This design was run with a modified .lib file in place of the original IHP SG13G2 PDK's. Gate delays, capacitances and power were changed (see the excerpt below), so these are not the results of the original IHP SG13G2. The PDK's .lef, .gds and wire RC files are unchanged.

[config.mk]
export PLATFORM = ihp-sg13g2
export DESIGN_NAME = trig_event_arbiter_flat
export DESIGN_NICKNAME = d
export VERILOG_FILES = /design/src/rtl/trig_arb_pkg.sv /design/src/rtl/trig_event_arbiter_if.sv /design/src/rtl/trig_edge_det.sv /design/src/rtl/trig_event_arbiter.sv /design/src/flat_wrapper.sv
export SDC_FILE = /design/constraint.sdc
export NUM_CORES = 1
export LEC_CHECK = 0
export BUFFER_PORTS_ARGS = -buffer_cell sg13g2_buf_2
export CAP_MARGIN = 0
export CORE_MARGIN = 22
export CORE_UTILIZATION = 39
export CTS_BUF_LIST = sg13g2_buf_16
export DETAILED_ROUTE_END_ITERATION = 10
export LIB_FILES = /design/modified/sg13g2_stdcell_typ_1p20V_25C.lib
export PLACE_DENSITY_LB_ADDON = 0.12
export SYNTH_ARGS = -nofsm -noshare
export SYNTH_HDL_FRONTEND = slang
export SYNTH_SLANG_ARGS = --single-unit
[constraint.sdc]
create_clock -name clk -period 1.55 [get_ports clk]
set_input_delay 0.0775 -clock clk [delete_from_list [all_inputs] [get_ports clk]]
set_output_delay 0.0775 -clock clk [all_outputs]
set_load 0.1 [all_outputs]
[src/rtl/trig_arb_pkg.sv]
// Shared types and sizing helpers for the trigger event arbiter.
package trig_arb_pkg;

    localparam int N_TRIG_DEF = 4;
    localparam int CNT_W_DEF  = 16;

    typedef enum logic {
        S_IDLE    = 1'b0,
        S_PRESENT = 1'b1
    } arb_state_e;

    // Lane index width; never below one bit so the ID port always exists.
    function automatic int id_w(input int n);
        return (n > 1) ? $clog2(n) : 1;
    endfunction

endpackage

[src/rtl/trig_event_arbiter_if.sv]
// Trigger inputs and event-presentation handshake between a trigger source/consumer and the arbiter.
interface trig_event_arbiter_if import trig_arb_pkg::*; #(
    parameter int N_TRIG = N_TRIG_DEF,
    parameter int CNT_W  = CNT_W_DEF
) ();

    localparam int ID_W = id_w(N_TRIG);

    logic [N_TRIG-1:0] trigger;
    logic              evt_valid;
    logic [ID_W-1:0]   evt_id;
    logic              evt_ready;
    logic              ovf_clr;
    logic [N_TRIG-1:0] overflow;
    logic [CNT_W-1:0]  evt_count;

    modport slave (
        input  trigger, evt_ready, ovf_clr,
        output evt_valid, evt_id, overflow, evt_count
    );

    modport master (
        output trigger, evt_ready, ovf_clr,
        input  evt_valid, evt_id, overflow, evt_count
    );

endinterface

[src/rtl/trig_edge_det.sv]
// Per-lane rising-edge detector; trig_q clears on reset so a line already high counts as an edge.
module trig_edge_det (
    input  logic clk,
    input  logic rst_n,
    input  logic trig_i,
    output logic edge_o
);

    logic trig_q;

    always_ff @(posedge clk or negedge rst_n) begin
        if (!rst_n) begin
            trig_q <= 1'b0;
        end else begin
            trig_q <= trig_i;
        end
    end

    assign edge_o = trig_i & ~trig_q;

endmodule

[src/rtl/trig_event_arbiter.sv]
// Collects rising edges on N_TRIG trigger lanes and presents them one at a time, round-robin.
//   state     | meaning
//   S_IDLE    | no event presented; grant next pending lane after last_grant
//   S_PRESENT | evt_id held on the bus until the consumer raises evt_ready
module trig_event_arbiter import trig_arb_pkg::*; #(
    parameter int N_TRIG = N_TRIG_DEF,
    parameter int CNT_W  = CNT_W_DEF
) (
    input logic                  clk,
    input logic                  rst_n,
    trig_event_arbiter_if.slave  bus
);

    localparam int ID_W = id_w(N_TRIG);

    arb_state_e        state_q;
    logic [N_TRIG-1:0] pending_q, pending_d;
    logic [N_TRIG-1:0] overflow_q, overflow_d;
    logic [ID_W-1:0]   last_grant_q;
    logic [ID_W-1:0]   evt_id_q;
    logic              evt_valid_q;
    logic [CNT_W-1:0]  evt_count_q;

    logic [N_TRIG-1:0] edge_w;
    logic [N_TRIG-1:0] clr_vec;
    logic [N_TRIG-1:0] ovf_set;
    logic              accept;
    logic              sel_found;
    logic [ID_W-1:0]   sel_id;
    logic [ID_W-1:0]   idx_l;

    for (genvar g = 0; g < N_TRIG; g++) begin : g_lane
        trig_edge_det u_edge_det (
            .clk    (clk),
            .rst_n  (rst_n),
            .trig_i (bus.trigger[g]),
            .edge_o (edge_w[g])
        );
    end

    assign accept = (state_q == S_PRESENT) && bus.evt_ready;

    always_comb begin
        clr_vec = '0;
        if (accept) begin
            clr_vec[evt_id_q] = 1'b1;
        end
    end

    // An edge on a lane that is being accepted this cycle re-arms it instead of being dropped.
    assign ovf_set    = edge_w & pending_q & ~clr_vec;
    assign pending_d  = (pending_q & ~clr_vec) | edge_w;
    assign overflow_d = (bus.ovf_clr ? '0 : overflow_q) | ovf_set;

    always_comb begin
        sel_found = 1'b0;
        sel_id    = '0;
        idx_l     = '0;
        for (int off = 1; off <= N_TRIG; off++) begin
            idx_l = ID_W'((int'(last_grant_q) + off) % N_TRIG);
            if (!sel_found && pending_q[idx_l]) begin
                sel_found = 1'b1;
                sel_id    = idx_l;
            end
        end
    end

    always_ff @(posedge clk or negedge rst_n) begin
        if (!rst_n) begin
            state_q      <= S_IDLE;
            pending_q    <= '0;
            overflow_q   <= '0;
            last_grant_q <= ID_W'(N_TRIG - 1);
            evt_id_q     <= '0;
            evt_valid_q  <= 1'b0;
            evt_count_q  <= '0;
        end else begin
            pending_q  <= pending_d;
            overflow_q <= overflow_d;
            case (state_q)
                S_IDLE: begin
                    if (sel_found) begin
                        evt_id_q    <= sel_id;
                        evt_valid_q <= 1'b1;
                        state_q     <= S_PRESENT;
                    end
                end
                S_PRESENT: begin
                    if (bus.evt_ready) begin
                        last_grant_q <= evt_id_q;
                        evt_count_q  <= evt_count_q + CNT_W'(1);
                        evt_valid_q  <= 1'b0;
                        state_q      <= S_IDLE;
                    end
                end
                default: state_q <= S_IDLE;
            endcase
        end
    end

    assign bus.evt_valid = evt_valid_q;
    assign bus.evt_id    = evt_id_q;
    assign bus.overflow  = overflow_q;
    assign bus.evt_count = evt_count_q;

endmodule

[src/flat_wrapper.sv]
// flat-port wrapper written by rule: the top's interface ports become plain ports
module trig_event_arbiter_flat import trig_arb_pkg::*;
#(
    parameter int N_TRIG = N_TRIG_DEF,
    parameter int CNT_W  = CNT_W_DEF
)
  (clk, rst_n, bus_trigger, bus_evt_ready, bus_ovf_clr, bus_evt_valid, bus_evt_id, bus_overflow, bus_evt_count);
  trig_event_arbiter_if #(.N_TRIG(N_TRIG), .CNT_W(CNT_W)) bus_i ();
  input logic clk;
  input logic rst_n;
  input wire logic [$bits(bus_i.trigger)-1:0] bus_trigger;
  input wire logic [$bits(bus_i.evt_ready)-1:0] bus_evt_ready;
  input wire logic [$bits(bus_i.ovf_clr)-1:0] bus_ovf_clr;
  output wire logic [$bits(bus_i.evt_valid)-1:0] bus_evt_valid;
  output wire logic [$bits(bus_i.evt_id)-1:0] bus_evt_id;
  output wire logic [$bits(bus_i.overflow)-1:0] bus_overflow;
  output wire logic [$bits(bus_i.evt_count)-1:0] bus_evt_count;
  assign bus_i.trigger = bus_trigger;
  assign bus_i.evt_ready = bus_evt_ready;
  assign bus_i.ovf_clr = bus_ovf_clr;
  assign bus_evt_valid = bus_i.evt_valid;
  assign bus_evt_id = bus_i.evt_id;
  assign bus_overflow = bus_i.overflow;
  assign bus_evt_count = bus_i.evt_count;
  trig_event_arbiter #(.N_TRIG(N_TRIG), .CNT_W(CNT_W)) u_core (.clk(clk), .rst_n(rst_n), .bus(bus_i));
endmodule
[ihp-sg13g2_excerpts/config.mk]
# Excerpt of ihp-sg13g2/config.mk
# The design's config.mk overrides what is set with ?=.
export DONT_USE_CELLS += \
sg13g2_lgcp_1 \
sg13g2_sighold \
sg13g2_slgcp_1 \
sg13g2_dfrbp_2
export IO_PLACER_V ?= Metal2
export IO_PLACER_H ?= Metal3
export CORE_MARGIN ?= 17.5
export PLACE_DENSITY ?= 0.65
export MIN_ROUTING_LAYER    ?= Metal2
export MAX_ROUTING_LAYER    ?= Metal5
[ihp-sg13g2_excerpts/tech.lef]
# Excerpt of ihp-sg13g2/lef/sg13g2_tech.lef
LAYER Metal2
  TYPE ROUTING ;
  DIRECTION VERTICAL ;
  PITCH 0.48 ;
  WIDTH 0.20 ;
END Metal2
LAYER Metal3
  TYPE ROUTING ;
  DIRECTION HORIZONTAL ;
  PITCH 0.42 ;
  WIDTH 0.20 ;
END Metal3
LAYER Metal4
  TYPE ROUTING ;
  DIRECTION VERTICAL ;
  PITCH 0.48 ;
  WIDTH 0.20 ;
END Metal4
LAYER Metal5
  TYPE ROUTING ;
  DIRECTION HORIZONTAL ;
  PITCH 0.42 ;
  WIDTH 0.20 ;
END Metal5
# Excerpt of ihp-sg13g2/lef/sg13g2_stdcell.lef
SITE CoreSite
  CLASS CORE ;
  SIZE 0.48 BY 3.78 ;
END CoreSite
[ihp-sg13g2_excerpts/setRC.tcl]
# Excerpt of ihp-sg13g2/setRC.tcl
# kohm/um and pF/um, for estimates until the routed wires are extracted.
set_layer_rc -layer Metal2 -resistance 2.53519E-03 -capacitance 1.69121E-04
set_layer_rc -layer Metal3 -resistance 1.54329E-03 -capacitance 1.82832E-04
set_layer_rc -layer Metal4 -resistance 6.31424E-04 -capacitance 1.66454E-04
set_layer_rc -layer Metal5 -resistance 6.84051E-04 -capacitance 8.57431E-05
set_wire_rc -signal -resistance 2.07259E-03 -capacitance 1.73072E-04
set_wire_rc -clock -resistance 2.48603E-03 -capacitance 1.44812E-04
[ihp-sg13g2_excerpts/modified/cells.lib]
/* modified .lib (not the original values) */
/* Excerpt of the modified library that the flow read. Cells: for some kinds of gate, the type with
   the most instances after synthesis of the first run. It also covers part of the worst setup path
   after layout of the first run. Some of that path's arcs have their delay table, with only the
   index points near the path's slews and loads. Of an arc's conditions, only those that set its
   delay on the path are kept. The other tables are samples, cut to their first index points.
   Everything else is left out. */
/* /design/modified/sg13g2_stdcell_typ_1p20V_25C.lib (modified) */
library (sg13g2_stdcell_typ_1p20V_25C) {
  delay_model : table_lookup;
  capacitive_load_unit (1,pf);
  leakage_power_unit : "1pW";
  time_unit : "1ns";
  voltage_unit : "1V";
  input_threshold_pct_fall : 50;
  input_threshold_pct_rise : 50;
  nom_voltage : 1.2;
  output_threshold_pct_fall : 50;
  output_threshold_pct_rise : 50;
  slew_lower_threshold_pct_fall : 20;
  slew_lower_threshold_pct_rise : 20;
  slew_upper_threshold_pct_fall : 80;
  slew_upper_threshold_pct_rise : 80;
  power_lut_template (POWER_7x7ds1) {
    variable_1 : input_transition_time;
    variable_2 : total_output_net_capacitance;
  }
  lu_table_template (TIMING_DELAY_7x7ds1) {
    variable_1 : input_net_transition;
    variable_2 : total_output_net_capacitance;
  }
  power_lut_template (passive_POWER_7x1ds1) {
    variable_1 : input_transition_time;
  }
  cell (sg13g2_a21oi_1) {
    area : 9.072;
    cell_leakage_power : 125.925;
    pin (Y) {
      direction : "output";
      function : "!((A1*A2)+B1)";
      timing () {
        related_pin : "A1";
        timing_sense : negative_unate;
        timing_type : combinational;
        cell_rise (TIMING_DELAY_7x7ds1) {
          index_1 ("0.0186, 0.0966");
          index_2 ("0.001, 0.0234, 0.039");
          values ( \
            "0.0637979, 0.243036, 0.365481", \
            "0.098801, 0.28718, 0.410202" \
          );
        }
      }
    }
    pin (A1) {
      direction : "input";
      capacitance : 0.00268239;
    }
    pin (A2) {
      direction : "input";
      capacitance : 0.00271405;
    }
    pin (B1) {
      direction : "input";
      capacitance : 0.00256168;
    }
  }
  cell (sg13g2_and2_1) {
    area : 9.072;
    cell_leakage_power : 169.26;
    pin (X) {
      direction : "output";
      function : "(A*B)";
      timing () {
        related_pin : "A";
        timing_sense : positive_unate;
        timing_type : combinational;
        cell_rise (TIMING_DELAY_7x7ds1) {
          index_1 ("0.0186, 0.0966");
          index_2 ("0.001, 0.0234, 0.039");
          values ( \
            "0.0556899, 0.113469, 0.150179", \
            "0.0827292, 0.141326, 0.177972" \
          );
        }
      }
    }
    pin (A) {
      direction : "input";
      capacitance : 0.00244086;
    }
    pin (B) {
      direction : "input";
      capacitance : 0.00243468;
    }
  }
  cell (sg13g2_buf_1) {
    area : 7.2576;
    cell_leakage_power : 133.484;
    pin (X) {
      direction : "output";
      function : "A";
      timing () {
        related_pin : "A";
        timing_sense : positive_unate;
        timing_type : combinational;
        cell_rise (TIMING_DELAY_7x7ds1) {
          index_1 ("0.0186, 0.0966, 0.174");
          index_2 ("0.001, 0.0234, 0.039");
          values ( \
            "0.0467188, 0.108396, 0.149358", \
            "0.0779958, 0.140274, 0.181302", \
            "0.0975607, 0.160532, 0.201482" \
          );
        }
      }
    }
    pin (A) {
      direction : "input";
      capacitance : 0.00178808;
    }
  }
  cell (sg13g2_dfrbpq_1) {
    area : 48.9888;
    cell_leakage_power : 525.831;
    pin (Q) {
      direction : "output";
      function : "IQ";
      timing () {
        related_pin : "CLK";
        timing_sense : non_unate;
        timing_type : rising_edge;
        cell_rise (TIMING_DELAY_7x7ds1) {
          index_1 ("0.0186, 0.0966");
          index_2 ("0.001, 0.0234, 0.039");
          values ( \
            "0.148496, 0.210478, 0.251628", \
            "0.184189, 0.246717, 0.287977" \
          );
        }
      }
    }
    pin (CLK) {
      direction : "input";
      capacitance : 0.00318513;
      internal_power () {
        rise_power (passive_POWER_7x1ds1) {
          index_1 ("0.0186, 0.0966");
          values ( \
            "0.00950025, 0.00916803" \
          );
        }
      }
    }
    pin (D) {
      direction : "input";
      capacitance : 0.00163256;
    }
    pin (RESET_B) {
      direction : "input";
      capacitance : 0.00584966;
    }
    ff (IQ,IQN) {
      clear : "RESET_B'";
      clocked_on : "CLK";
      next_state : "D";
    }
  }
  cell (sg13g2_inv_1) {
    area : 5.4432;
    cell_leakage_power : 43.4722;
    pin (Y) {
      direction : "output";
      function : "!(A)";
      timing () {
        related_pin : "A";
        timing_sense : negative_unate;
        timing_type : combinational;
        cell_rise (TIMING_DELAY_7x7ds1) {
          index_1 ("0.0186, 0.0966");
          index_2 ("0.001, 0.0234");
          values ( \
            "0.0304358, 0.125647", \
            "0.0589534, 0.188521" \
          );
        }
      }
    }
    pin (A) {
      direction : "input";
      capacitance : 0.00321154;
    }
  }
  cell (sg13g2_mux2_1) {
    area : 18.144;
    cell_leakage_power : 258.656;
    pin (X) {
      direction : "output";
      function : "(!S*A0)+(S*A1)";
      timing () {
        related_pin : "A0";
        timing_sense : positive_unate;
        timing_type : combinational;
        cell_rise (TIMING_DELAY_7x7ds1) {
          index_1 ("0.0186, 0.0966, 0.174");
          index_2 ("0.001, 0.0234, 0.039");
          values ( \
            "0.1112, 0.2106, 0.27308", \
            "0.161187, 0.261055, 0.32367", \
            "0.195202, 0.296327, 0.359144" \
          );
        }
      }
    }
    pin (A0) {
      direction : "input";
      capacitance : 0.0030308;
    }
    pin (A1) {
      direction : "input";
      capacitance : 0.00314422;
    }
    pin (S) {
      direction : "input";
      capacitance : 0.00550484;
    }
  }
  cell (sg13g2_nand2_1) {
    area : 7.2576;
    cell_leakage_power : 55.247;
    pin (Y) {
      direction : "output";
      function : "!(A*B)";
    }
    pin (A) {
      direction : "input";
      capacitance : 0.00225103;
    }
    pin (B) {
      direction : "input";
      capacitance : 0.00232293;
    }
  }
  cell (sg13g2_nand4_1) {
    area : 10.8864;
    pin (Y) {
      direction : "output";
      function : "!(A*B*C*D)";
      timing () {
        related_pin : "D";
        timing_sense : negative_unate;
        timing_type : combinational;
        cell_fall (TIMING_DELAY_7x7ds1) {
          index_1 ("0.0186, 0.0966, 0.174, 0.3294, 0.6408");
          index_2 ("0.001, 0.0234");
          values ( \
            "0.107014, 0.336548", \
            "0.140344, 0.374081", \
            "0.163185, 0.404332", \
            "0.196712, 0.456679", \
            "0.242048, 0.544866" \
          );
        }
      }
    }
    pin (A) {
      direction : "input";
      capacitance : 0.0022394;
    }
    pin (B) {
      direction : "input";
      capacitance : 0.00234807;
    }
    pin (C) {
      direction : "input";
      capacitance : 0.00236267;
    }
    pin (D) {
      direction : "input";
      capacitance : 0.00233949;
    }
  }
  cell (sg13g2_nor2_1) {
    area : 7.2576;
    cell_leakage_power : 49.7541;
    pin (Y) {
      direction : "output";
      function : "!(A+B)";
    }
    pin (A) {
      direction : "input";
      capacitance : 0.00346638;
    }
    pin (B) {
      direction : "input";
      capacitance : 0.00332773;
    }
  }
  cell (sg13g2_nor4_2) {
    area : 21.7728;
    pin (Y) {
      direction : "output";
      function : "!(A+B+C+D)";
      timing () {
        related_pin : "C";
        timing_sense : negative_unate;
        timing_type : combinational;
        cell_rise (TIMING_DELAY_7x7ds1) {
          index_1 ("0.174, 0.3294");
          index_2 ("0.001, 0.0468");
          values ( \
            "0.14681, 0.466947", \
            "0.172376, 0.522067" \
          );
        }
      }
    }
    pin (A) {
      direction : "input";
      capacitance : 0.00656512;
    }
    pin (B) {
      direction : "input";
      capacitance : 0.00651756;
    }
    pin (C) {
      direction : "input";
      capacitance : 0.00646615;
    }
    pin (D) {
      direction : "input";
      capacitance : 0.00630873;
    }
  }
  cell (sg13g2_o21ai_1) {
    area : 9.072;
    cell_leakage_power : 73.4512;
    pin (Y) {
      direction : "output";
      function : "!((A1+A2)*B1)";
      timing () {
        related_pin : "A1";
        timing_sense : negative_unate;
        timing_type : combinational;
        cell_rise (TIMING_DELAY_7x7ds1) {
          index_1 ("0.0186, 0.0966, 0.174");
          index_2 ("0.001, 0.0234, 0.039");
          values ( \
            "0.0528048, 0.176665, 0.261477", \
            "0.0753252, 0.202265, 0.287301", \
            "0.0899684, 0.224174, 0.309521" \
          );
        }
      }
      internal_power () {
        related_pin : "B1";
        rise_power (POWER_7x7ds1) {
          index_1 ("0.0186, 0.0966");
          index_2 ("0.001, 0.0234");
          values ( \
            "0.00158805, 0.00206962", \
            "0.00144423, 0.0018483" \
          );
        }
      }
    }
    pin (A1) {
      direction : "input";
      capacitance : 0.00266352;
    }
    pin (A2) {
      direction : "input";
      capacitance : 0.00263907;
    }
    pin (B1) {
      direction : "input";
      capacitance : 0.00253561;
    }
  }
  cell (sg13g2_or2_1) {
    area : 9.072;
    cell_leakage_power : 72.3838;
    pin (X) {
      direction : "output";
      function : "(A+B)";
      timing () {
        related_pin : "A";
        timing_sense : positive_unate;
        timing_type : combinational;
        cell_rise (TIMING_DELAY_7x7ds1) {
          index_1 ("0.0186, 0.0966");
          index_2 ("0.001, 0.0234, 0.039");
          values ( \
            "0.0501664, 0.108883, 0.147539", \
            "0.0832421, 0.142425, 0.181127" \
          );
        }
      }
    }
    pin (A) {
      direction : "input";
      capacitance : 0.002765;
    }
    pin (B) {
      direction : "input";
      capacitance : 0.00257277;
    }
  }
  cell (sg13g2_xnor2_1) {
    area : 14.5152;
    cell_leakage_power : 227.877;
    pin (Y) {
      direction : "output";
      function : "!(A^B)";
      timing () {
        related_pin : "B";
        timing_sense : positive_unate;
        timing_type : combinational;
        when : "A";
        cell_fall (TIMING_DELAY_7x7ds1) {
          index_1 ("0.0966, 0.174, 0.3294");
          index_2 ("0.001, 0.0234, 0.039");
          values ( \
            "0.0987601, 0.18774, 0.24839", \
            "0.118511, 0.20859, 0.269219", \
            "0.146827, 0.239413, 0.299887" \
          );
        }
      }
      internal_power () {
        related_pin : "B";
        rise_power (POWER_7x7ds1) {
          index_1 ("0.0186, 0.0966");
          index_2 ("0.001, 0.0234");
          values ( \
            "0.00509098, 0.00506982", \
            "0.00487518, 0.00497608" \
          );
        }
      }
    }
    pin (A) {
      direction : "input";
      capacitance : 0.004385;
    }
    pin (B) {
      direction : "input";
      capacitance : 0.00396888;
    }
  }
}
The following results are with the modified .lib, not the original.
# Word level (Yosys, flattened, before mapping)
# Cells that the tools add are included.
[word_totals]
ff_bits = 34
in_bits = 8
output_inout_bits = 23
wordCells = 76
[classes]
n_addsub = 5
n_lt_le_gt_ge = 6
eq_ne = 2
n_mux = 26
bitwise_logic = 15
reduce_logical = 11
[op_table]
columns = ["operator", "count"]
rows = [
  ["16-bit by 1-bit adder with 16-bit output, second input constant", 1],
  ["2-bit by 3-bit < comparator with 1-bit output, second input constant", 5],
  ["1-bit two-way mux", 13],
  ["4-bit AND", 3],
  ["1-bit binary-select mux with 2-bit select", 4],
  ["2-bit two-way mux", 4],
  ["4-bit two-way mux", 2],
  ["4-bit bitwise OR", 2],
  ["2-bit AND reduction", 3],
  ["1-bit logical AND", 5],
  ["1-bit NOT", 5],
  ["2-bit by 1-bit adder with 2-bit output, second input constant", 2],
  ["2-bit adder, second input constant", 2],
  ["1-bit AND", 4],
  ["4-bit NOT", 1],
  ["1-bit one-hot mux with 2 select lines", 2],
  ["1-bit logical NOT", 3],
  ["1-bit demux with 2-bit select", 1],
  ["2-bit by 1-bit greater-or-equal comparator with 1-bit output, second input constant", 1],
  ["2-bit by 1-bit inequality test with 1-bit output, second input constant", 1],
  ["2-bit inequality test, second input constant", 1],
]

# Logic depth before layout (Yosys ltp)
# Gate-level depths: netlist of the first run.
[logic_depth]
depth_word = 15
ltp_mapped = 5
mapped_depth_nobuf = 4

# Cells and area by module
# From an unflattened synthesis of the first run, not the netlist that was laid out.
[hier_totals]
cells_unflattened = 125
hier_area_um2 = 2570.9
[modules_own_cells]
columns = ["mod", "n_inst", "cells_each", "area_each_um2", "seq_area_each_um2"]
rows = [
  ["trig_event_arbiter", 1, 117, 2324.1, 1469.7],
  ["trig_edge_det", 4, 2, 61.7, 49.0],
]

# Least setup slack after synthesis of the first run
# Ideal clock, no wire load.
[synth_path]
path_type = "reg2reg"
from = "reg u_core.evt_count_q[2] (netlist: u_core.bus.evt_count[2])"
to = "reg u_core.evt_count_q[13] (netlist: u_core.bus.evt_count[13])"
t_arrival_ns = 1.366
setup_slack_ns = 0.055
stages_incl_launch_ff = 5
n_path_buf = 0
synth_period_minus_slack_ns = 1.495
path_cell_list = "dfrbpq_1 > nand4_1 > nor4_2 > nand4_1 > xnor2_1"
[synth_between]
elab_chain_len = 1
[synth_rtl]
columns = ["item", "line", "text"]
rows = [
  ["start: declaration", "trig_event_arbiter.sv:22", "logic [CNT_W-1:0] evt_count_q;"],
  ["start signal: assignment", "trig_event_arbiter.sv:91", "evt_count_q <= evt_count_q + CNT_W'(1);"],
  ["16-bit by 1-bit adder with 16-bit output", "trig_event_arbiter.sv:91", ""],
]
# Every way passes these cells.
# A chain may end at the register's enable or synchronous reset.

# Worst setup path in the final report of the first run
# Same ends and word-level chain as after synthesis.

# Use of the excerpt's cells after synthesis of the first run
[synth_cell_usage]
columns = ["cell_type", "count", "area_um2"]
rows = [
  ["dfrbpq_1", 34, 1665.6],
  ["xnor2_1", 12, 174.2],
  ["nand2_1", 11, 79.8],
  ["o21ai_1", 10, 90.7],
  ["nand4_1", 7, 76.2],
  ["inv_1", 7, 38.1],
  ["nor2_1", 6, 43.5],
  ["a21oi_1", 4, 36.3],
  ["mux2_1", 3, 54.4],
  ["buf_1", 3, 21.8],
  ["nor4_2", 1, 21.8],
  ["and2_1", 1, 9.1],
  ["or2_1", 1, 9.1],
  ["other types (8)", 24, 253.9],
  ["total", 124, 2574.6],
]

# Worst setup path after layout of the first run, arc by arc
# Extracted parasitics: loads include the wires, and delays are computed at the effective capacitance, not at the whole load.
[layout_path_start]
path_type = "reg2reg"
launch_clock_arrival_ns = 0.1372
[layout_path_arcs]
columns = ["cell_type", "arc", "edges", "wire_delay_in_ns", "in_slew_ns", "output_load_pF", "arc_delay_ns", "out_arrival_ns"]
rows = [
  ["dfrbpq_1", "CLK to Q", "rise to rise", 0.0000, 0.0197, 0.0222, 0.2075, 0.3448],
  ["nand4_1", "D to Y", "rise to fall", 0.0002, 0.0922, 0.0186, 0.3216, 0.6666],
  ["nor4_2", "C to Y", "fall to rise", 0.0004, 0.2988, 0.0154, 0.2754, 0.9423],
  ["nand4_1", "D to Y", "rise to fall", 0.0001, 0.2325, 0.0047, 0.2171, 1.1596],
  ["xnor2_1", "B to Y", "fall to fall", 0.0000, 0.1284, 0.0028, 0.1140, 1.2736],
]
[layout_capture]
t_arrival_ns = 1.2736
t_required_ns = 1.5728
setup_slack_ns = 0.2992

The following results are with the modified .lib, not the original.
==> flow_metrics.py, run 1 <==
metrics = {
    "status": {
        "status": "complete, no violations",
    },
    "final_layout": {
        "drive_above_1_share_pct": 23.1,
        "n_fill_cell": 354,
        "antenna_cells": 0,
        "area_growth_pct": 28.8,
        "final_cell_area_sq_um": 3320,
        "nets": 177,
    },
    "floorplanning": {
        "core_sq_um": 6440,
        "die_h_um": 125,
        "rows": 21,
        "start_util_pct": 40.0,
        "ios": 31,
        "dieArea_sq_um": 15700,
        "tap_cells": 0,
        "dieWidth_um": 125,
    },
    "sta": {
        "whs_ns": 0.0284,
        "hold_violations": 0,
        "slew_viol_final": 0,
        "min_period_over_period_pct": 80.7,
        "max_freq_mhz": 799,
        "period_needed_ns": 1.25,
        "setup_viol": 0,
        "rsz0062_at_grt": "false",
        "fin_skew_ns": 0.00244,
        "fin_tns_setup_ns": 0,
        "drv_fanout": 0,
        "worst_pin_slew_ns": 0.299,
        "maxSlewHeadroom_pct": 88.1,
    },
    "synth": {
        "synth_top_area_cell": "dfrbpq_1",
        "ys_warn_count": 1,
        "seq_area_frac_synth_pct": 64.7,
        "yosysTopAreaCellShare_pct": 64.7,
        "ys_top_cells_by_area": "dfrbpq_1 65%, xnor2_1 6.8%, nand2b_1 3.5%",
        "netlist_instances": 124,
        "syn-num-nets": 132,
        "ys_types": 21,
        "syn_area_sq_um": 2570,
        "synth_seq_cells": 34,
        "syn_avg_cell_area_sq_um": 20.8,
    },
    "detailed_routing": {
        "ant_nets": 0,
        "wl_um": 4080,
        "metal2Wirelength_um": 2110,
        "drtPass1Iterations": 4,
        "wl_metal3_um": 1930,
        "wire_per_inst_um": 23.6,
        "num_vias": 972,
        "drc": 0,
        "wl_metal4_um": 39,
        "first_iter_violations": 48,
        "vias_per_cell": 5.62,
    },
    "setup_path": {
        "path_class": "reg2reg",
        "worst-path-buf-inv": 0,
        "crit_top_cell": "nand4_1",
        "crit_path_start_kind": "flop",
        "endpoint_kind": "flop",
        "worst_path_largest_cell_delay_ns": 0.32,
        "cp_top_family": "simple AND/OR/NAND/NOR gates",
        "critPathArrivalTime_ns": 1.27,
        "slowest_stage": "nand4_1",
        "critPathRequiredTime_ns": 1.57,
        "worstPathMaxFanout": 5,
        "reg2reg_depth": 4,
        "path_cells": "nand4_1 -> nor4_2 -> nand4_1 -> xnor2_1",
        "path_depth": 4,
    },
    "global_routing": {
        "grt_pass1_wl_um": 6640,
        "grt_overflow_total": 0,
        "grt_use_total_pct": 3.96,
        "antenna_found_initial": 0,
        "grt_pass1_vias": 1062,
        "grt_start_max_net_pins": 9,
    },
    "power": {
        "leakage_nw": 246,
        "power.density_nw_per_um2": 1020,
        "max-vdd-ir-drop_uv": 6100,
        "clkPwrFrac_pct": 31.9,
        "power_switching_w": 0.00111,
        "p_seq_share_pct": 42.4,
        "swShare_pct": 32.7,
        "pwr-share-comb_pct": 25.7,
        "intPower_w": 0.00228,
    },
    "placed_design": {
        "hpwlAfterDp_um": 3130,
        "post_dp_cell_area_sq_um": 2880,
        "gp_congestion": 0.493,
        "io_buffers": 30,
    },
    "clock_network": {
        "clk_latency_ns": 0.14,
        "clock_sink_count": 34,
        "holdBufCountCts": 0,
        "htreeDepth": 3,
        "post_cts_resized": 0,
        "clockRootBuffer": "buf_16",
        "cts_buffer_depth": 2,
        "cts_setup_buffers": 0,
        "clkSlewWorstSetupHoldPaths_ns": 0.02,
        "numCtsBuffers": 9,
        "tritoncts": "done",
    },
    "worst_hold_path": {
        "hold_class": "in2reg",
        "min_path_cells": 1,
    },
    "flow_run": {
        "max_cap_viol_count": 0,
    },
}
[cell type report]
cell class                      instances  area, sq um  share of cell area (%)
Sequential cell                        34         1670                    50.2
Multi-Input combinational cell         80          849                    25.6
Clock buffer                            9          408                    12.3
Timing Repair Buffer                   37          323                    9.74
Inverter                                7         38.1                    1.15
Clock inverter                          6         32.7                   0.985
[cells by family after synthesis]
| group | count (synthesis) | synth area share (%) |
|---|---|---|
| buffers and inverters | 10 | 2.33 |
| xor gates and xnor gates | 16 | 9.02 |
| DFF | 34 | 64.7 |
| muxes | 3 | 2.11 |
| AOI/OAI and AO/OA | 18 | 6.83 |
| and+or+nand+nor | 43 | 15.0 |
[synthesized netlist by cell type]
cell type,number
dfrbpq_1,34
xnor2_1,12
nand2_1,11
nand2b_1,10
o21ai_1,10
inv_1,7
nand4_1,7
nor2_1,6
a21oi_1,4
xor2_1,4
buf_1,3
mux2_1,3
nand3_1,3
a22oi_1,2
nor2b_1,2
a21o_1,1
a221oi_1,1
and2_1,1
nor4_1,1
nor4_2,1
or2_1,1
[final timing paths]
| path | to | slack (ns) | start |
|---|---|---|---|
| setup reg to reg | u_core.bus.evt_count[13] | 0.30 | u_core.bus.evt_count[2] |
| min in group asynchronous | u_core.bus.evt_count[10] | 0.11 | rst_n |
| setup / recovery | u_core.bus.evt_count[13] | 0.30 | u_core.bus.evt_count[2] |
| hold / removal | u_core.g_lane[1].u_edge_det.trig_q | 0.03 | bus_trigger[1] |
| max in group asynchronous | u_core.bus.evt_count[15] | 0.97 | rst_n |
| hold reg to reg | u_core.bus.evt_count[15] | 0.26 | u_core.bus.evt_count[15] |
[metal layers]
layer	up-vias	share of wire [%]	track usage, %
Metal1	541	-	-
Metal2	425	52	9.12
Metal3	6	47	6.96
Metal4	0	0.96	0
Metal5	-	0	0
[through the flow]
stage          setup slack [ns]  util, %  cells  total power (W)
2_1_floorplan            0.0552        -    124          0.00211
3_3_place_gp              0.330     44.7    158          0.00232
3_5_place_dp              0.276     44.7    158          0.00232
4_1_cts                   0.254     51.5    173          0.00343
5_1_grt                   0.151     51.5    173          0.00354
6_report                  0.299     51.5    173          0.00338
[cells in the final DEF (no fill, tap or decap), types with 6 or more instances in the layout]
master,count
buf_16,9
dfrbpq_1,34
xnor2_1,12
nand2b_1,10
buf_2,30
nand2_1,11
buf_1,7
o21ai_1,10
inv_1,13
nor2_1,6
nand4_1,7
[registers in the layout, summed over array words and instances (netlist names)]
| signal | count |
|---|---|
| u_core.bus.overflow | 4 |
| u_core.last_grant_q | 2 |
| u_core.bus.evt_valid | 1 |
| u_core.bus.evt_count | 16 |
| u_core.bus.evt_id | 2 |
| u_core.state_q | 1 |
| u_core.g_lane.u_edge_det.trig_q | 4 |
| u_core.pending_q | 4 |
[worst register-to-register path, stage by stage, from the launching register on]
cell      delay, ns
dfrbpq_1       0.21
nand4_1        0.32
nor4_2         0.28
nand4_1        0.22
xnor2_1        0.11
[power by group through the flow]
stage / combinational (W) / sequential, W / clock (W)
2_1_floorplan: 0.000223 / 0.00189 / 0
3_3_place_gp: 0.000884 / 0.00143 / 0
3_5_place_dp: 0.000882 / 0.00144 / 0
4_1_cts: 0.000887 / 0.00144 / 0.00110
5_1_grt: 0.000932 / 0.00147 / 0.00114
6_report: 0.000870 / 0.00143 / 0.00108
Note: power is estimated with default switching activity, not from simulation.
==> run 2, diff against run 1 <==
--- a/config.mk
+++ b/config.mk
@@ -5,6 +5,7 @@
 export SDC_FILE = /design/constraint.sdc
 export NUM_CORES = 1
 export LEC_CHECK = 0
+export ABC_AREA = 1
 export BUFFER_PORTS_ARGS = -buffer_cell sg13g2_buf_2
 export CAP_MARGIN = 0
 export CORE_MARGIN = 22
==> constraint.sdc (replaced) <==
create_clock -name clk -period 1.1 [get_ports clk]
set_input_delay 0.055 -clock clk [delete_from_list [all_inputs] [get_ports clk]]
set_output_delay 0.055 -clock clk [all_outputs]
set_load 0.1 [all_outputs]
The following results are with the modified .lib, not the original.
==> run 2 against run 1 <==
Against the previous run:
- the run now ends with negative setup slack unresolved
- first-iteration DRC count is 17% lower
- power is 56% higher
- clock skew hardly changed
- sequential power is 37% higher
==> flow_metrics.py, run 2 <==
metrics = {
    "status": {
        "status": "finished with violations",
        "violations": "negative setup slack",
    },
    "final_layout": {
        "area_growth_pct": 41.9,
        "drive_above_1_share_pct": 30.0,
        "largest_reg_flops": 16,
        "nets": 236,
        "n_fill_cell": 351,
        "layout_common_cells": "33 x buf_2, 32 x buf_1, 27 x dfrbpq_1, 22 x inv_1, 21 x nand2_1",
        "final_common_cell": "buf_2",
        "antenna_cells": 0,
    },
    "setup_path": {
        "reg2reg_slack_ns": -0.12,
        "worstPathMaxFanout": 5,
        "path_cells": "inv_8 -> o21ai_1 -> inv_2 -> nor2_2 -> inv_2 -> nor3_2 -> a21oi_1 -> o21ai_1 -> a21oi_2 -> inv_1",
        "worst_path_largest_cell_delay_ns": 0.22,
        "slowest_stage": "dfrbpq_2",
        "endpoint_kind": "flop",
        "r2r_start": "u_core.last_grant_q[0]",
        "critPathArrivalTime_ns": 1.25,
        "crit_path_start_kind": "flop",
        "reg2reg_depth": 10,
        "critPathRequiredTime_ns": 1.12,
        "rr_endpoint": "u_core.bus.evt_id[1]",
        "path_class": "reg2reg",
        "crit_end": "u_core.bus.evt_id[1]",
        "worstSetupStartpoint": "u_core.last_grant_q[0]",
    },
    "placed_design": {
        "io_buffers": 30,
        "hpwlAfterDp_um": 3890,
        "gp_congestion": 0.511,
    },
    "global_routing": {
        "grt_pass1_vias": 1294,
        "use_metal4_pct": 0,
        "grtUsagemetal3_pct": 7.11,
        "grt_use_metal2_pct": 12.7,
        "grt_start_max_net_pins": 9,
        "grt-busiest-layer": "Metal2",
        "antenna_found_initial": 0,
        "grt_overflow_total": 0,
        "grt_pass1_wl_um": 8200,
        "grt_use_total_pct": 4.77,
    },
    "detailed_routing": {
        "metal2Wirelength_um": 2930,
        "wire_per_inst_um": 21.9,
        "ant_nets": 0,
        "drtPass1Iterations": 4,
        "first_iter_violations": 40,
        "drc": 0,
        "wl_um": 5110,
        "wl_metal3_um": 2070,
        "vias_per_cell": 5.31,
        "num_vias": 1238,
        "wl_metal4_um": 112,
    },
    "floorplanning": {
        "dieArea_sq_um": 16100,
        "dieWidth_um": 127,
        "rows": 21,
        "start_util_pct": 41.1,
        "die_h_um": 127,
        "ios": 31,
        "tap_cells": 0,
        "core_sq_um": 6550,
    },
    "synth": {
        "ys_top_cells_by_area": "dfrbpq_1 62%, o21ai_1 6.4%, nand2_1 6.2%",
        "synth_seq_cells": 34,
        "synth_most_common_cell": "dfrbpq_1",
        "ys_types": 20,
        "seq_area_frac_synth_pct": 61.9,
        "synth_common_cells": "34 x dfrbpq_1, 23 x nand2_1, 20 x inv_1",
        "yosysTopAreaCellShare_pct": 61.9,
        "syn_area_sq_um": 2690,
        "synth_top_area_cell": "dfrbpq_1",
        "netlist_instances": 149,
        "syn-num-nets": 157,
        "synthFlopType": "dfrbpq_1",
        "syn_avg_cell_area_sq_um": 18.1,
        "ys_warn_count": 1,
    },
    "clock_network": {
        "cts_buffer_depth": 2,
        "clockRootBuffer": "buf_16",
        "tritoncts": "done",
        "numCtsBuffers": 9,
        "clkSlewWorstSetupHoldPaths_ns": 0.02,
        "clk_latency_ns": 0.14,
        "clock_sink_count": 34,
        "htreeDepth": 3,
    },
    "sta": {
        "setup_viol": 8,
        "worst_pin_slew_ns": 0.252,
        "fin_skew_ns": 0.00201,
        "fin_tns_setup_ns": -0.614,
        "whs_ns": 0.00861,
        "setup_slack_ns": -0.124,
        "drv_fanout": 0,
        "min_period_over_period_pct": 111,
        "maxSlewHeadroom_pct": 90.0,
        "slew_viol_final": 0,
        "max_freq_mhz": 817,
        "rsz0062_at_grt": "true",
        "period_needed_ns": 1.22,
        "hold_violations": 0,
    },
    "flow_run": {
        "max_cap_viol_count": 0,
    },
    "power": {
        "leakage_nw": 222,
        "power.density_nw_per_um2": 1380,
        "max-vdd-ir-drop_uv": 11000,
    },
    "worst_hold_path": {
        "hold_class": "in2reg",
    },
}
-- run 2: metal layers --
layer   share of wire, %  vias to the layer above
Metal2                57                      539
Metal4               2.2                        0
Metal3                41                       20
Metal5                 0                        -
Metal1                 -                      679
-- run 2: area by class of cell --
| type | instances | area (sq um) | area share, % |
|---|---|---|---|
| clock inverter | 7 | 38.1 | 0.998 |
| clock buffer | 9 | 408 | 10.7 |
| timing repair buffer | 69 | 611 | 16.0 |
| sequential | 34 | 1680 | 44.0 |
| multi-input combinational | 93 | 945 | 24.8 |
| inverter | 21 | 136 | 3.56 |
-- run 2: worst min-delay path by stage --
| stage | from | to | cells after the start |
|---|---|---|---|
| floorplan | bus_trigger[0] | u_core.g_lane[0].u_edge_det.trig_q | 0 |
| global placement | bus_trigger[1] | u_core.g_lane[1].u_edge_det.trig_q | 1 |
| detailed placement | bus_trigger[1] | u_core.g_lane[1].u_edge_det.trig_q | 1 |
| CTS | bus_trigger[3] | u_core.g_lane[3].u_edge_det.trig_q | 1 |
| global route | bus_trigger[0] | u_core.g_lane[0].u_edge_det.trig_q | 1 |
| finish | bus_trigger[3] | u_core.g_lane[3].u_edge_det.trig_q | 1 |
-- run 2: metrics by stage --
stage          total power, W  std cells  setup slack (ns)  util (%)  cell area [sq um]
2_1_floorplan         0.00313        149            -0.374         -               2730
4_1_cts               0.00526        232           -0.0895      57.8               3790
3_3_place_gp          0.00356        212           -0.0811      49.3               3230
3_5_place_dp          0.00360        212            -0.176      49.3               3230
5_1_grt               0.00553        233            -0.192      58.3               3820
6_report              0.00528        233            -0.124      58.3               3820
-- run 2: cells by family (layout without fill, tap and decap cells) --
family                 count (synthesis)  in the layout  share of synthesized area [%]
buffers and inverters                 22            106                           4.79
flip-flops                            34             34                           61.9
AND/OR/NAND/NOR                       52             52                           16.7
AO/OA/AOI/OAI                         27             27                           9.10
XOR/XNOR                              14             14                           7.55
-- run 2: power by group --
part           switching (W)  internal, W  total, W
clock network       0.000419      0.00111   0.00153
logic                0.00130     0.000488   0.00178
registers           0.000136      0.00182   0.00196
-- run 2: worst max-delay path, delay by kind of cell (launching register included) --
family | cells | cell delay (ns)
buf+inv | 4 | 0.28
flops | 1 | 0.22
simple gates | 2 | 0.22
compound gates | 4 | 0.39
-- run 2: what timing repair did --
| item | 4_1_cts | 5_1_grt |
|---|---|---|
| hold buffers | 2 | 0 |
| setup buffers | 2 | 1 |
| pin swaps | 2 | 4 |
| hold endpoints to repair | 2 | 0 |
| setup endpoints to repair | 7 | 9 |
| resized for setup | 14 | 5 |
==> run 3, diff against run 2 <==
--- a/config.mk
+++ b/config.mk
@@ -13,6 +13,7 @@
 export CTS_BUF_LIST = sg13g2_buf_16
 export DETAILED_ROUTE_END_ITERATION = 10
 export LIB_FILES = /design/modified/sg13g2_stdcell_typ_1p20V_25C.lib
+export MAX_ROUTING_LAYER = Metal4
 export PLACE_DENSITY_LB_ADDON = 0.12
 export SYNTH_ARGS = -nofsm -noshare
 export SYNTH_HDL_FRONTEND = slang
The following results are with the modified .lib, not the original.
==> run 3 against run 2 <==
Against the previous run:
- the run still ends with negative setup slack unresolved
- critical path depth unchanged
- register-to-register slack about the same
- hold slack better by 0.0021 ns
- global-route usage increased by 1.9 points
- worst setup slack got worse by 0.0021 ns
- largest power group unchanged
==> flow_metrics.py, run 3 (synthesis gave the netlist of run 2 again) <==
metrics = {
    "status": {
        "status": "finished with violations",
        "violations": "negative setup slack",
    },
    "final_layout": {
        "final_core_util_pct": 58.3,
        "largest_reg_flops": 16,
        "layout.cells.non_filler": 233,
        "nets": 236,
        "area_growth_pct": 41.9,
        "antenna_cells": 0,
        "final_common_cell": "buf_2",
        "drive_above_1_share_pct": 30.0,
        "layout_common_cells": "33 x buf_2, 32 x buf_1, 27 x dfrbpq_1, 22 x inv_1, 21 x nand2_1",
    },
    "sta": {
        "setup_slack_ns": -0.126,
        "rsz0062_at_grt": "true",
        "worst_pin_slew_ns": 0.254,
        "fin_skew_ns": 0.00190,
        "whs_ns": 0.0107,
        "setup_viol": 8,
        "drv_fanout": 0,
        "hold_violations": 0,
        "period_needed_ns": 1.23,
        "slew_viol_final": 0,
        "maxSlewHeadroom_pct": 89.9,
        "min_period_over_period_pct": 111,
        "max_freq_mhz": 816,
    },
    "detailed_routing": {
        "wl_metal4_um": 129,
        "wl_um": 5090,
        "top_layer": "Metal4",
        "num_vias": 1245,
        "drtPass1Iterations": 4,
        "drc": 0,
        "vias_per_cell": 5.34,
        "metal2Wirelength_um": 2900,
        "wire_per_inst_um": 21.8,
        "first_iter_violations": 47,
        "ant_nets": 0,
        "wl_metal3_um": 2060,
    },
    "flow_run": {
        "max_cap_viol_count": 0,
    },
    "placed_design": {
        "dpl_worst_slack_ns": -0.176,
        "dpl.cell_count": 212,
        "gp_congestion": 0.631,
        "io_buffers": 30,
        "hpwlAfterDp_um": 3890,
    },
    "floorplanning": {
        "die_h_um": 127,
        "dieWidth_um": 127,
        "core_sq_um": 6550,
        "rows": 21,
        "dieArea_sq_um": 16100,
        "tap_cells": 0,
        "start_util_pct": 41.1,
        "ios": 31,
    },
    "power": {
        "max-vdd-ir-drop_uv": 11000,
        "clkPwrFrac_pct": 29.0,
        "p_seq_share_pct": 37.2,
        "pwr-share-comb_pct": 33.8,
        "swShare_pct": 35.0,
        "power_switching_w": 0.00184,
        "leakage_nw": 222,
        "intPower_w": 0.00343,
        "power.density_nw_per_um2": 1380,
    },
    "global_routing": {
        "antenna_found_initial": 0,
        "grt_pass1_vias": 1310,
        "grt_pass1_wl_um": 8220,
        "grt_use_total_pct": 6.64,
        "grt_start_max_net_pins": 9,
        "grt_overflow_total": 0,
    },
    "clock_network": {
        "clockRootBuffer": "buf_16",
        "clk_latency_ns": 0.14,
        "clock_sink_count": 34,
        "clkSlewWorstSetupHoldPaths_ns": 0.02,
        "numCtsBuffers": 9,
        "htreeDepth": 3,
        "cts_buffer_depth": 2,
        "tritoncts": "done",
    },
    "worst_hold_path": {
        "min_path_cells": 1,
        "hold_class": "in2reg",
    },
    "setup_path": {
        "critPathArrivalTime_ns": 1.25,
        "crit_path_start_kind": "flop",
        "critPathRequiredTime_ns": 1.12,
        "path_class": "reg2reg",
        "slowest_stage": "dfrbpq_2",
        "endpoint_kind": "flop",
        "worstPathMaxFanout": 5,
        "reg2reg_depth": 10,
        "path_cells": "inv_8 -> o21ai_1 -> inv_2 -> nor2_2 -> inv_2 -> nor3_2 -> a21oi_1 -> o21ai_1 -> a21oi_2 -> inv_1",
        "worst_path_largest_cell_delay_ns": 0.22,
    },
}
==> run 3: what timing repair did <==
action | 4_1_cts | 5_1_grt
gates resized for setup | 14 | 5
setup buffers | 2 | 1
hold endpoints to repair | 2 | 0
setup endpoints to repair | 7 | 9
hold buffers | 2 | 0
pin swaps | 2 | 4
==> run 3: cell type report <==
| cell class | instances | area (sq um) |
|---|---|---|
| fill | 351 | 2740 |
| sequential | 34 | 1680 |
| multi-input combinational | 93 | 945 |
| timing repair buffer | 69 | 611 |
| clock buffer | 9 | 408 |
| inverter | 21 | 136 |
| clock inverter | 7 | 38.1 |
==> run 3: metrics by stage <==
stage | setup TNS [ns] | power (W) | area (sq um)
2_1_floorplan | -1.76 | 0.00313 | 2730
3_3_place_gp | -0.386 | 0.00356 | 3230
3_5_place_dp | -0.619 | 0.00360 | 3230
4_1_cts | -0.451 | 0.00526 | 3790
5_1_grt | -1.27 | 0.00553 | 3820
6_report | -0.632 | 0.00527 | 3820
==> run 3: power groups by stage <==
stage / Clock (W) / Combinational, W / Sequential, W
CTS: 0.00156 / 0.00173 / 0.00196
floorplan: 0 / 0.000530 / 0.00260
global route: 0.00161 / 0.00193 / 0.00199
global placement: 0 / 0.00160 / 0.00195
finish: 0.00153 / 0.00178 / 0.00196
detailed placement: 0 / 0.00164 / 0.00196
==> run 3: worst paths after layout <==
path                                          start                                  to  slack [ns]
max                          u_core.last_grant_q[0]                u_core.bus.evt_id[1]       -0.13
min                                  bus_trigger[3]  u_core.g_lane[3].u_edge_det.trig_q        0.01
max reg2reg                  u_core.last_grant_q[0]                u_core.bus.evt_id[1]       -0.13
min reg2reg                u_core.bus.evt_count[15]            u_core.bus.evt_count[15]        0.27
max in group asynchronous                     rst_n             u_core.bus.evt_count[2]        0.64
min in group asynchronous                     rst_n            u_core.bus.evt_count[13]        0.14
==> run 3: metal layers <==
metal	track usage, %	up-vias
Metal3	7.11	22
Metal4	0	0
Metal5	-	-
Metal2	12.7	544
Metal1	-	679
==> run 3: worst max-delay path: cells and delay by family, from the launching register on <==
kind / cells / cell delay, ns
compound gates: 4 / 0.39
buf+inv: 4 / 0.28
flops: 1 / 0.22
simple gates: 2 / 0.22
